`config.mk`:
```
export PLATFORM = asap7
export DESIGN_NAME = hilo_div_unit_flat
export DESIGN_NICKNAME = d
export VERILOG_FILES = /design/src/rtl/hilo_div_if.sv /design/src/rtl/hilo_div_unit.sv /design/src/flat_wrapper.sv
export SDC_FILE = /design/constraint.sdc
export NUM_CORES = 1
export LEC_CHECK = 0
export BUFFER_PORTS_ARGS = -buffer_cell BUFx2_ASAP7_75t_R
export CAP_MARGIN = 20
export CORE_MARGIN = 1.5
export CORE_UTILIZATION = 60
export CORNER = TC
export CTS_CLUSTER_SIZE = 14
export DETAILED_ROUTE_END_ITERATION = 8
export PLACE_DENSITY = 0.93
export SETUP_SLACK_MARGIN = 30.0
export SKIP_CTS_REPAIR_TIMING = 1
export SLEW_MARGIN = 20
export SYNTH_ARGS = -nofsm -noshare
export SYNTH_HDL_FRONTEND = slang
export SYNTH_SLANG_ARGS = --single-unit
```
`constraint.sdc`:
```
# times in ps, capacitances in fF
create_clock -name clk -period 1300 [get_ports clk]
set_clock_uncertainty 10 [all_clocks]
set_input_delay 260 -clock clk [delete_from_list [all_inputs] [get_ports clk]]
set_output_delay 260 -clock clk [all_outputs]
set_load 2 [all_outputs]
```
`src/rtl/hilo_div_if.sv`:
```
`default_nettype none
// ============================================================================
//  Module      : hilo_div_if
//  Description : Request/response bundle between the EX stage and the HI/LO
//                divider (operands and flush in, stall/ready/results out).
//  Revision    : 1.0 - initial release
// ============================================================================
interface hilo_div_if #(
    parameter int WIDTH = 32
);
    logic             start_i;
    logic             signed_i;
    logic [WIDTH-1:0] a_i;
    logic [WIDTH-1:0] b_i;
    logic             annul_i;
    logic             busy_o;
    logic             ready_o;
    logic [WIDTH-1:0] lo_o;
    logic [WIDTH-1:0] hi_o;

    modport master (
        output start_i, signed_i, a_i, b_i, annul_i,
        input  busy_o, ready_o, lo_o, hi_o
    );

    modport slave (
        input  start_i, signed_i, a_i, b_i, annul_i,
        output busy_o, ready_o, lo_o, hi_o
    );
endinterface
`default_nettype wire

```
`src/rtl/hilo_div_unit.sv`:
```
`default_nettype none
// ============================================================================
//  Module      : hilo_div_unit
//  Description : Iterative radix-2 restoring divider for MIPS DIV/DIVU.
//                Quotient to LO, remainder to HI; stalls EX while iterating.
//  Revision    : 1.0 - initial release
// ============================================================================
module hilo_div_unit #(
    parameter int WIDTH = 32
) (
    input  wire logic   clk,
    input  wire logic   rst,
    hilo_div_if.slave   bus
);
    localparam int               CNT_W  = $clog2(WIDTH);
    localparam logic [CNT_W-1:0] C_LAST = CNT_W'(WIDTH - 1);

    typedef enum logic [1:0] {
        S_IDLE  = 2'd0,
        S_DZERO = 2'd1,
        S_RUN   = 2'd2,
        S_DONE  = 2'd3
    } state_t;

    state_t           r_state;
    state_t           w_state_next;
    logic [CNT_W-1:0] r_cnt;
    logic [WIDTH-1:0] r_dvd;
    logic [WIDTH-1:0] r_dvs;
    logic [WIDTH-1:0] r_rem;
    logic             r_neg_q;
    logic             r_neg_r;
    logic [WIDTH-1:0] r_lo;
    logic [WIDTH-1:0] r_hi;

    logic             w_accept;
    logic             w_busy;
    logic             w_ready;
    logic [WIDTH-1:0] w_abs_a;
    logic [WIDTH-1:0] w_abs_b;
    logic [WIDTH:0]   w_shift;
    logic             w_ge;
    logic [WIDTH-1:0] w_rem_next;
    logic [WIDTH-1:0] w_quo_next;

    assign w_accept = (r_state == S_IDLE) && bus.start_i && !bus.annul_i;

    // Magnitudes are taken as unsigned, so |0x80000000| stays 0x80000000.
    assign w_abs_a = (bus.signed_i && bus.a_i[WIDTH-1]) ? -bus.a_i : bus.a_i;
    assign w_abs_b = (bus.signed_i && bus.b_i[WIDTH-1]) ? -bus.b_i : bus.b_i;

    // The remainder always fits WIDTH bits after the conditional subtract,
    // so a modulo-WIDTH subtraction yields the exact restored value.
    assign w_shift    = {r_rem, r_dvd[WIDTH-1]};
    assign w_ge       = (w_shift >= {1'b0, r_dvs});
    assign w_rem_next = w_shift[WIDTH-1:0] - (w_ge ? r_dvs : '0);
    assign w_quo_next = {r_dvd[WIDTH-2:0], w_ge};

    always_ff @(posedge clk or negedge rst) begin
        if (!rst) begin
            r_state <= S_IDLE;
        end else begin
            r_state <= w_state_next;
        end
    end

    always_comb begin
        w_state_next = r_state;
        w_busy       = 1'b0;
        w_ready      = 1'b0;
        case (r_state)
            S_IDLE: begin
                if (w_accept) begin
                    w_state_next = (bus.b_i == '0) ? S_DZERO : S_RUN;
                end
            end
            S_DZERO: begin
                w_busy       = 1'b1;
                w_state_next = bus.annul_i ? S_IDLE : S_DONE;
            end
            S_RUN: begin
                w_busy = 1'b1;
                if (bus.annul_i) begin
                    w_state_next = S_IDLE;
                end else if (r_cnt == C_LAST) begin
                    w_state_next = S_DONE;
                end
            end
            S_DONE: begin
                w_ready      = 1'b1;
                w_state_next = S_IDLE;
            end
            default: w_state_next = S_IDLE;
        endcase
    end

    always_ff @(posedge clk or negedge rst) begin
        if (!rst) begin
            r_cnt   <= '0;
            r_dvd   <= '0;
            r_dvs   <= '0;
            r_rem   <= '0;
            r_neg_q <= 1'b0;
            r_neg_r <= 1'b0;
            r_lo    <= '0;
            r_hi    <= '0;
        end else begin
            if (w_accept) begin
                // A zero divisor keeps the raw dividend: it becomes HI as-is.
                r_dvd   <= (bus.b_i == '0) ? bus.a_i : w_abs_a;
                r_dvs   <= w_abs_b;
                r_rem   <= '0;
                r_cnt   <= '0;
                r_neg_q <= bus.signed_i && (bus.a_i[WIDTH-1] ^ bus.b_i[WIDTH-1]);
                r_neg_r <= bus.signed_i && bus.a_i[WIDTH-1];
            end else if (r_state == S_DZERO && !bus.annul_i) begin
                r_lo <= '1;
                r_hi <= r_dvd;
            end else if (r_state == S_RUN && !bus.annul_i) begin
                r_dvd <= w_quo_next;
                r_rem <= w_rem_next;
                r_cnt <= r_cnt + CNT_W'(1);
                if (r_cnt == C_LAST) begin
                    r_lo <= r_neg_q ? -w_quo_next : w_quo_next;
                    r_hi <= r_neg_r ? -w_rem_next : w_rem_next;
                end
            end
        end
    end

    assign bus.busy_o  = w_busy;
    assign bus.ready_o = w_ready;
    assign bus.lo_o    = r_lo;
    assign bus.hi_o    = r_hi;

endmodule
`default_nettype wire
```
`src/flat_wrapper.sv`:
```
// flat-port wrapper written by rule: the top's interface ports become plain ports
module hilo_div_unit_flat 
#(
    parameter int WIDTH = 32
)
  (clk, rst, bus_start_i, bus_signed_i, bus_a_i, bus_b_i, bus_annul_i, bus_busy_o, bus_ready_o, bus_lo_o, bus_hi_o);
  hilo_div_if #(.WIDTH(WIDTH)) bus_i ();
  input  wire logic clk;
  input  wire logic rst;
  input wire logic [$bits(bus_i.start_i)-1:0] bus_start_i;
  input wire logic [$bits(bus_i.signed_i)-1:0] bus_signed_i;
  input wire logic [$bits(bus_i.a_i)-1:0] bus_a_i;
  input wire logic [$bits(bus_i.b_i)-1:0] bus_b_i;
  input wire logic [$bits(bus_i.annul_i)-1:0] bus_annul_i;
  output wire logic [$bits(bus_i.busy_o)-1:0] bus_busy_o;
  output wire logic [$bits(bus_i.ready_o)-1:0] bus_ready_o;
  output wire logic [$bits(bus_i.lo_o)-1:0] bus_lo_o;
  output wire logic [$bits(bus_i.hi_o)-1:0] bus_hi_o;
  assign bus_i.start_i = bus_start_i;
  assign bus_i.signed_i = bus_signed_i;
  assign bus_i.a_i = bus_a_i;
  assign bus_i.b_i = bus_b_i;
  assign bus_i.annul_i = bus_annul_i;
  assign bus_busy_o = bus_i.busy_o;
  assign bus_ready_o = bus_i.ready_o;
  assign bus_lo_o = bus_i.lo_o;
  assign bus_hi_o = bus_i.hi_o;
  hilo_div_unit #(.WIDTH(WIDTH)) u_core (.clk(clk), .rst(rst), .bus(bus_i));
endmodule
```
==> qor.csv, run 1 <==
stage;metric;value;unit
clock_tree;path_clk_slew;17;ps
critical_path;end_kind;flop;
drt;wl_m4;729;um
timing;fin_hold_ws;46.4;ps
pwr;power.density;5030;nW/um2
pwr;ir_worst_vdd;2.75;mV
drt;dr.pass1.iters;4;
drt;m2Wirelength;1500;um
drt;final_antenna_net_count;0;
placed_design;pre_cts_slack;214;ps
synth;ys_ff_latch;169;
placed_design;dp.cells;2028;
synth;synth_cells;1715;
critical_path;cp.required;1356;ps
drt;wl_m3;2600;um
floorplanning;io_pins;135;
timing;fmax;948;MHz
synth;synthTopCellsByArea;DFFASRHQNx1 29%, XNOR2x2 10%, NAND2x1 5.9%;
synth;synth_top_area_share;29.0;%
clock_tree;htreeDepth;4;
min_path;hp-class;flop to flop;
drt;wl_per_cell;2.41;um
synth;synth-seq-area-share;29.0;%
timing;finalHoldViolations;0;
synth;ys_dominant_reg_cell;DFFASRHQNx1;
timing;worst_slew_pin_slew;231;ps
grt;grt_pass1_vias;15200;
grt;grt_overflow;0;
floorplanning;die_x;22.2;um
grt;grt_use_total;11.9;%
outcome;run_status;completed;
pwr;leakagePower;0.169;uW
clock_tree;cts.path.max_buffers;2;
cells_and_area;drive_gt1_share;36.2;%
synth;synth_area;221;um2
timing;grt_setup_unrepaired;false;
timing;relSlewSlack;28.0;%
cells_and_area;n_antenna_cell;0;
clock_tree;cts.sinks;169;
cells_and_area;nets;1979;
drt;drc;0;
placed_design;numPortBuffers;134;
clock_tree;clkLatencyLatePin;94;ps
synth;yosys-top-cells-count;169 x DFFASRHQNx1, 164 x INVx1, 149 x NAND2x1, 141 x XNOR2x2, 129 x BUFx2;
critical_path;cp-start-kind;flop;
grt;use_m3;25.9;%
timing;setup_ws;245;ps
drt;wl;4970;um
timing;min_period;1055;ps
floorplanning;rows;70;
grt;use_m2;26.6;%
synth;yosys_warnings;1;
timing;finalSetupViolations;0;
clock_tree;cts_tree;done;
floorplanning;initial_core_util;61.0;%
drt;via_count;17100;
synth;post-synth-top-count-cell;DFFASRHQNx1;
drt;first_iter_violations;549;
drt;vias_per_cell;8.30;
grt;grt_pass1_wl;7720;um
clock_tree;clockRootBuffer;BUFx4;
timing;drv_slew;0;
critical_path;path_max_fanout;23;
floorplanning;die_area;492;um2
floorplanning;coreArea;362;um2
placed_design;gp_congestion;0.605;
timing;final.period_utilization;81.1;%
synth;synth.distinct_cells;47;
grt;busiest_layer;M2;
placed_design;dp_hpwl;3660;um
clock_tree;cts_buffers;17;
synth;synthArstFlopShare;100;%
timing;setup_tns;0;ps
grt;grt_max_degree;109;
floorplanning;die_y;22.2;um
flow_run;maxCapViolCount;0;
cells_and_area;area_growth;7.93;%
grt;use_m4;2.79;%
critical_path;critPathArrivalTime;1110;ps
critical_path;critical_path_class;flop to flop;
synth;synth_top_area_cell;DFFASRHQNx1;
cells_and_area;stdcell_count;2059;
synth;avgSynthCellArea;0.129;um2
## metal layers
metal | share of wire (%) | vias up
M3 | 52 | 1479
M7 | 0 | -
M4 | 15 | 166
M5 | 2.7 | 2
M2 | 30 | 9294
M1 | - | 6153
M6 | 0.040 | 0
## path summary, 6_finish.rpt
kind	start	endpoint	slack, ps	cells after the start
min in group asynchronous	rst	u_core.r_dvd[7]$_DFFE_PN0P_	178	1
worst min-delay path	u_core.bus.lo_o[28]$_DFFE_PN0P_	u_core.bus.lo_o[28]$_DFFE_PN0P_	46	1
max in group asynchronous	rst	u_core.r_rem[24]$_DFFE_PN0P_	915	4
worst max register to register	u_core.r_rem[24]$_DFFE_PN0P_	u_core.bus.hi_o[30]$_DFFE_PN0P_	245	25
worst max-delay path	u_core.r_rem[24]$_DFFE_PN0P_	u_core.bus.hi_o[30]$_DFFE_PN0P_	245	25
worst min register to register	u_core.bus.lo_o[28]$_DFFE_PN0P_	u_core.bus.lo_o[28]$_DFFE_PN0P_	46	1
## cell families (layout without fill, tap and decap cells)
| group | after synthesis | count (layout) | synth area share, % |
|---|---|---|---|
| compound gates | 531 | 531 | 27.3 |
| simple gates | 510 | 510 | 21.2 |
| fa+ha+maj | 9 | 9 | 0.568 |
| other cells | 1 | 169 | 0.0198 |
| xor+xnor | 188 | 188 | 13.7 |
| buf+inv | 307 | 343 | 8.17 |
| flops | 169 | 169 | 29.0 |
## critical path, cell delays in order (launching register included)
cell	delay, ps
DFFASRHQNx1	105
XNOR2x2	44
AND4x1	37
AND4x1	50
AND2x2	29
AO21x1	81
OR4x2	47
NAND2x1	14
FAx1	40
INVx1	19
MAJx2	31
MAJx2	34
AND2x2	24
OR3x1	31
NOR2x1	10
AO221x1	32
AND4x1	37
AND3x1	34
AND5x1	49
AND4x1	44
AND4x1	53
AND5x2	50
AND4x1	37
OA211x2	31
XOR2x1	23
AO221x1	26
## power breakdown
| group | total, uW | switching (uW) | internal, uW | leakage [uW] |
|---|---|---|---|---|
| sequential | 242 | 67.1 | 175 | 0.0305 |
| combinational | 829 | 396 | 432 | 0.131 |
| clock | 128 | 62.3 | 65.8 | 0.00681 |
| total | 1200 | 526 | 673 | 0.169 |
## flip-flops by register name, indices dropped and copies added (netlist names)
name / count
u_core.r_cnt: 5
u_core.r_dvs: 32
u_core.r_state: 2
u_core.r_neg_r: 1
u_core.r_neg_q: 1
u_core.bus.lo_o: 32
u_core.bus.hi_o: 32
u_core.r_rem: 32
u_core.r_dvd: 32
## metrics by stage
stage / cell area, um2 / power, uW / util (%)
after floorplan: 228 / 987 / -
after global placement: 232 / 1050 / 64.2
after detailed placement: 233 / 1060 / 64.2
after CTS: 238 / 1190 / 65.6
after global routing: 238 / 1230 / 65.8
final: 238 / 1200 / 65.8
## area by class of cell
cell class	count	area [um2]
Inverter	164	7.17
Tap cell	140	4.08
Tie cell	169	7.39
Clock buffer	20	3.92
Timing Repair Buffer	150	12.2
Fill cell	1640	124
Multi-Input combinational cell	1238	139
Clock inverter	9	0.831
Sequential cell	169	64.1
## cell usage in the layout, fill, tap and decap left out, types with 37 or more instances in the layout
cell type | Yosys | layout
AND2x2 | 73 | 73
INVx1 | 164 | 164
BUFx2 | 129 | 133
NAND2x1 | 149 | 149
OA21x2 | 120 | 120
AOI21x1 | 44 | 44
OA211x2 | 86 | 86
XOR2x2 | 37 | 37
AO21x1 | 126 | 126
DFFASRHQNx1 | 169 | 169
XNOR2x2 | 141 | 141
TIEHIx1 | 1 | 169
AND3x1 | 68 | 68
OR3x1 | 64 | 64
No activity file was read; power rests on OpenSTA's default activity.
==> run 2: changes to the inputs <==
--- a/config.mk
+++ b/config.mk
@@ -8,11 +8,11 @@
 export BUFFER_PORTS_ARGS = -buffer_cell BUFx2_ASAP7_75t_R
 export CAP_MARGIN = 20
 export CORE_MARGIN = 1.5
-export CORE_UTILIZATION = 60
+export CORE_UTILIZATION = 56
 export CORNER = TC
 export CTS_CLUSTER_SIZE = 14
 export DETAILED_ROUTE_END_ITERATION = 8
-export PLACE_DENSITY = 0.93
+export PLACE_DENSITY = 0.91
 export SETUP_SLACK_MARGIN = 30.0
 export SKIP_CTS_REPAIR_TIMING = 1
 export SLEW_MARGIN = 20
==> constraint.sdc (replaced) <==
# times in ps, capacitances in fF
create_clock -name clk -period 860 [get_ports clk]
set_clock_uncertainty 10 [all_clocks]
set_input_delay 172 -clock clk [delete_from_list [all_inputs] [get_ports clk]]
set_output_delay 172 -clock clk [all_outputs]
set_load 2 [all_outputs]
==> qor.csv, run 2 (synthesis results as in run 1) <==
stage;metric;value;unit
outcome;run_status;finished, violations left;
outcome;violations;setup timing;
drt;wl_per_cell;2.47;um
floorplanning;die_y;22.9;um
clock_tree;cts_tree;done;
drt;m2Wirelength;1590;um
floorplanning;die_area;523;um2
drt;wl_m3;2840;um
drt;wl;5370;um
pwr;power.density;7670;nW/um2
grt;grt_max_degree;99;
clock_tree;htreeDepth;4;
cells_and_area;fillers;1714;
floorplanning;rows;73;
critical_path;slowest_delay;71;ps
timing;fmax;1160;MHz
placed_design;dpl_cell_area;242;um2
cells_and_area;stdcell_count;2172;
timing;fin_hold_ws;46.5;ps
cells_and_area;n_antenna_cell;0;
critical_path;critical_path_buf_inv_count;2;
floorplanning;die_x;22.9;um
timing;min_period;860;ps
critical_path;crit_path_frequent_cell;NOR2x1;
clock_tree;cts.path.max_buffers;2;
pwr;ir_worst_vdd;3.91;mV
clock_tree;clockRootBuffer;BUFx4;
critical_path;end_kind;flop;
timing;finalSetupViolations;1;
clock_tree;cts.sinks;169;
grt;grt_pass1_wl;8200;um
cells_and_area;nets;2083;
timing;drv_slew;0;
clock_tree;clkLatencyLatePin;91;ps
placed_design;dp.cells;2130;
placed_design;numPortBuffers;134;
critical_path;critical_path_class;flop to flop;
floorplanning;io_pins;135;
clock_tree;cts_buffers;17;
critical_path;cp-start-kind;flop;
critical_path;cp.required;918;ps
clock_tree;path_clk_slew;18;ps
flow_run;maxCapViolCount;0;
pwr;leakagePower;0.184;uW
floorplanning;initial_core_util;56.5;%
timing;final.period_utilization;100;%
timing;grt_setup_unrepaired;true;
floorplanning;coreArea;391;um2
critical_path;cp_top_family;simple AND/OR/NAND/NOR gates;
drt;dr.pass1.iters;7;
min_path;hp-class;flop to flop;
drt;wl_m4;767;um
cells_and_area;final_cell_mix;169 x DFFASRHQNx1, 169 x TIEHIx1, 162 x INVx1, 147 x NAND2x1, 141 x XNOR2x2;
timing;relSlewSlack;18.3;%
timing;finalHoldViolations;0;
drt;first_iter_violations;506;
cells_and_area;post-route-cell-area;248;um2
cells_and_area;area_growth;12.5;%
critical_path;slowest_stage;DFFASRHQNx1;
placed_design;pre_cts_slack;-18.6;ps
drt;via_count;17900;
drt;drc;0;
drt;vias_per_cell;8.24;
critical_path;critPathArrivalTime;918;ps
cells_and_area;drive_gt1_share;40.2;%
placed_design;dp_hpwl;3980;um
grt;grt_overflow;0;
timing;setup_ws;-0.0275;ps
drt;final_antenna_net_count;0;
critical_path;path_max_fanout;6;
placed_design;gp_congestion;0.635;
grt;grt_use_total;11.9;%
grt;grt_pass1_vias;15800;
timing;worst_slew_pin_slew;262;ps
run 2: per-layer routing:
layer  global-route usage, %  part of all wire, %  vias up
M4                      2.75                   14      186
M5                      2.85                  3.1        6
M3                      26.0                   53     1680
M1                         -                    -     6365
M2                      26.1                   30     9653
M7                         0                    0        -
M6                         0                0.019        0
run 2: per-stage QoR:
stage                     total power [uW]  TNS (ps)  utilization [%]
after floorplan                       1520      -891                -
final                                 1910   -0.0275             63.6
after detailed placement              1670      -185             61.9
after global routing                  1950      -102             63.6
after global placement                1650     -64.8             61.8
after CTS                             1870     -66.4             63.2
run 2: worst register-to-register path, delay by kind of cell (launching register included):
kind,cells,stage delay [ps]
compound gates,6,176
flops,1,71
buf+inv,2,39
simple gates,13,383
fa+ha+maj,3,80
xor+xnor,2,77
run 2: final cells by class:
cell class / count / area (um2) / area share [%]
clock buffer: 21 / 4.13 / 1.66
clock inverter: 11 / 1.05 / 0.423
inverter: 164 / 7.20 / 2.90
multi-input combinational: 1238 / 139 / 56.1
sequential: 169 / 64.1 / 25.8
tap: 146 / 4.26 / 1.71
tie: 169 / 7.39 / 2.98
timing repair buffer: 254 / 20.9 / 8.43
run 2: power by group:
group          internal [uW]  total (uW)  switching (uW)
Clock                    106         205            99.4
Sequential               264         319            54.9
Combinational            702        1380             680
Total                   1070        1910             834
run 2: worst paths after layout:
path                                                 start                         endpoint  slack, ps  cells after the start
min in group asynchronous                              rst     u_core.r_dvs[25]$_DFFE_PN0P_         91                      1
hold / removal             u_core.bus.lo_o[26]$_DFFE_PN0P_  u_core.bus.lo_o[26]$_DFFE_PN0P_         46                      1
hold reg to reg            u_core.bus.lo_o[26]$_DFFE_PN0P_  u_core.bus.lo_o[26]$_DFFE_PN0P_         46                      1
max in group asynchronous                              rst   u_core.bus.lo_o[8]$_DFFE_PN0P_        580                      2
setup reg to reg              u_core.r_rem[26]$_DFFE_PN0P_  u_core.bus.hi_o[20]$_DFFE_PN0P_      -0.03                     26
setup / recovery              u_core.r_rem[26]$_DFFE_PN0P_  u_core.bus.hi_o[20]$_DFFE_PN0P_      -0.03                     26
==> run 3: changes to the inputs <==
--- a/config.mk
+++ b/config.mk
@@ -13,9 +13,9 @@
 export CTS_CLUSTER_SIZE = 14
 export DETAILED_ROUTE_END_ITERATION = 8
 export PLACE_DENSITY = 0.91
+export REMOVE_ABC_BUFFERS = 1
 export SETUP_SLACK_MARGIN = 30.0
-export SKIP_CTS_REPAIR_TIMING = 1
-export SLEW_MARGIN = 20
+export SLEW_MARGIN = 25
 export SYNTH_ARGS = -nofsm -noshare
 export SYNTH_HDL_FRONTEND = slang
 export SYNTH_SLANG_ARGS = --single-unit
==> qor.csv, run 3 (synthesis results as in run 1) <==
stage;metric;value;unit
drt;first_iter_violations;572;
pwr;leakagePower;0.189;uW
drt;drc;0;
critical_path;cp-start-kind;flop;
critical_path;r2r-end;u_core.bus.hi_o[30]$_DFFE_PN0P_;
grt;grt_max_degree;91;
placed_design;gp_congestion;0.635;
placed_design;dpl_cell_area;243;um2
critical_path;worstReg2RegStart;u_core.r_dvs[28]$_DFFE_PN0P_;
min_path;hp-class;flop to flop;
timing;finalHoldViolations;0;
cells_and_area;drive_gt1_share;40.5;%
cells_and_area;area_growth;14.0;%
cells_and_area;nets;2107;
outcome;run_status;completed;
cells_and_area;final_cell_mix;169 x DFFASRHQNx1, 169 x TIEHIx1, 163 x INVx1, 149 x NAND2x1, 141 x XNOR2x2;
min_path;min_path_cells;1;
clock_tree;htreeDepth;4;
critical_path;cp-endpoint;u_core.bus.hi_o[30]$_DFFE_PN0P_;
timing;relSlewSlack;35.7;%
timing;grt_setup_unrepaired;true;
flow_run;maxCapViolCount;0;
clock_tree;cts_tree;done;
clock_tree;cts_buffers;17;
grt;grt_pass1_vias;16000;
floorplanning;rows;73;
critical_path;critPathArrivalTime;914;ps
cells_and_area;n_antenna_cell;0;
timing;min_period;854;ps
placed_design;dp_hpwl;3950;um
grt;grt_pass1_wl;8200;um
clock_tree;clockRootBuffer;BUFx4;
critical_path;cp.required;919;ps
timing;final.period_utilization;99.3;%
timing;worst_slew_pin_slew;206;ps
pwr;power.density;7560;nW/um2
floorplanning;die_x;22.9;um
drt;via_count;17700;
timing;drv_slew;0;
drt;wl_m4;755;um
placed_design;numPortBuffers;134;
drt;wl;5310;um
drt;wl_per_cell;2.42;um
clock_tree;holdBufCountCts;0;
cells_and_area;fillers;1800;
cells_and_area;multi_input_area;139;um2
pwr;ir_worst_vdd;3.67;mV
clock_tree;cts.path.max_buffers;2;
timing;fmax;1170;MHz
cells_and_area;regArea;64.1;um2
clock_tree;path_clk_slew;20;ps
cells_and_area;stdcell_count;2196;
placed_design;dp.cells;2140;
floorplanning;die_y;22.9;um
drt;final_antenna_net_count;0;
clock_tree;cts.sinks;169;
pwr;finalPower;1900;uW
grt;grt_use_total;11.8;%
drt;m2Wirelength;1580;um
timing;finalSetupViolations;0;
floorplanning;initial_core_util;56.5;%
drt;wl_m3;2810;um
critical_path;path_max_fanout;6;
grt;grt_overflow;0;
floorplanning;coreArea;391;um2
critical_path;regToRegSetupSlack;6;ps
clock_tree;clkLatencyLatePin;90;ps
floorplanning;io_pins;135;
drt;vias_per_cell;8.07;
critical_path;end_kind;flop;
drt;dr.pass1.iters;4;
critical_path;critical_path_class;flop to flop;
critical_path;rr_worst_depth;26;
critical_path;crit_path_start;u_core.r_dvs[28]$_DFFE_PN0P_;
floorplanning;die_area;523;um2
cells_and_area;post-route-cell-area;252;um2
[run 3: cell types whose count changed in the layout (fill, tap and decap cells not counted), moves of 3 or more]
cell	previous run	this run
BUFx3	109	122
BUFx6f	11	20
AND4x1	25	28
AND4x2	6	3
[run 3: worst min-delay path by stage]
| stage | from | endpoint | slack [ps] |
|---|---|---|---|
| finish | u_core.bus.lo_o[6]$_DFFE_PN0P_ | u_core.bus.lo_o[6]$_DFFE_PN0P_ | 47 |
| global route | u_core.bus.lo_o[20]$_DFFE_PN0P_ | u_core.bus.lo_o[20]$_DFFE_PN0P_ | 48 |
| CTS | u_core.bus.lo_o[19]$_DFFE_PN0P_ | u_core.bus.lo_o[19]$_DFFE_PN0P_ | 47 |
| detailed placement | u_core.bus.lo_o[19]$_DFFE_PN0P_ | u_core.bus.lo_o[19]$_DFFE_PN0P_ | 47 |
| global placement | u_core.bus.lo_o[9]$_DFFE_PN0P_ | u_core.bus.lo_o[9]$_DFFE_PN0P_ | 47 |
| floorplan | u_core.bus.lo_o[12]$_DFFE_PN0P_ | u_core.bus.lo_o[12]$_DFFE_PN0P_ | 45 |
[run 3: power by group]
group	internal [uW]	leakage [uW]	switching [uW]	total, uW
Clock	99.6	0.00724	104	203
Sequential	263	0.0305	50.2	313
Combinational	706	0.152	679	1390
[run 3: cell type report]
class / count / area share [%]
Timing Repair Buffer: 278 / 9.55
Sequential cell: 169 / 25.4
Inverter: 164 / 2.85
Tie cell: 169 / 2.94
Clock inverter: 12 / 0.857
Multi-Input combinational cell: 1238 / 55.2
Tap cell: 146 / 1.69
Clock buffer: 20 / 1.51
[run 3: routing by layer]
metal  part of all wire (%)  track usage (%)  vias up
M4                       14             3.34      153
M3                       53             25.6     1543
M6                    0.038                0        0
M7                        0                0        -
M1                        -                -     6414
M5                      3.2             3.27        4
M2                       30             25.2     9614
[run 3: through the flow]
stage	worst slack (ps)	setup TNS (ps)	hold slack [ps]	utilization, %
global placement	-4.22	-18.7	47.0	62.0
finish	5.77	0	46.9	64.5
CTS	15.7	0	46.8	63.9
global route	-7.67	-27.4	48.5	64.5
floorplan	-192	-4391	45.2	-
detailed placement	-12.1	-106	47.3	62.1
[run 3: critical path, cell delays in order (launching register included)]
cell         delay (ps)
DFFASRHQNx1          70
BUFx3                27
INVx1                16
NAND2x1              15
AO32x1               31
AO221x2              46
AO21x1               30
OR4x2                45
NAND2x1              17
FAx1                 25
INVx1                15
MAJx2                25
MAJx2                29
NOR2x1               15
OR3x1                33
NOR2x1               10
AO221x1              28
AND4x1               34
AND3x1               29
AND5x1               40
AND4x1               38
AND4x1               40
AND5x2               44
AND4x1               37
OA211x2              31
XOR2x1               20
AO221x1              27
[run 3: timing repair]
action	CTS	global route
gates resized for setup	4	5
cloned	0	0
endpoints found under the setup margin	18	19
setup buffers	9	7
pin swaps	18	13
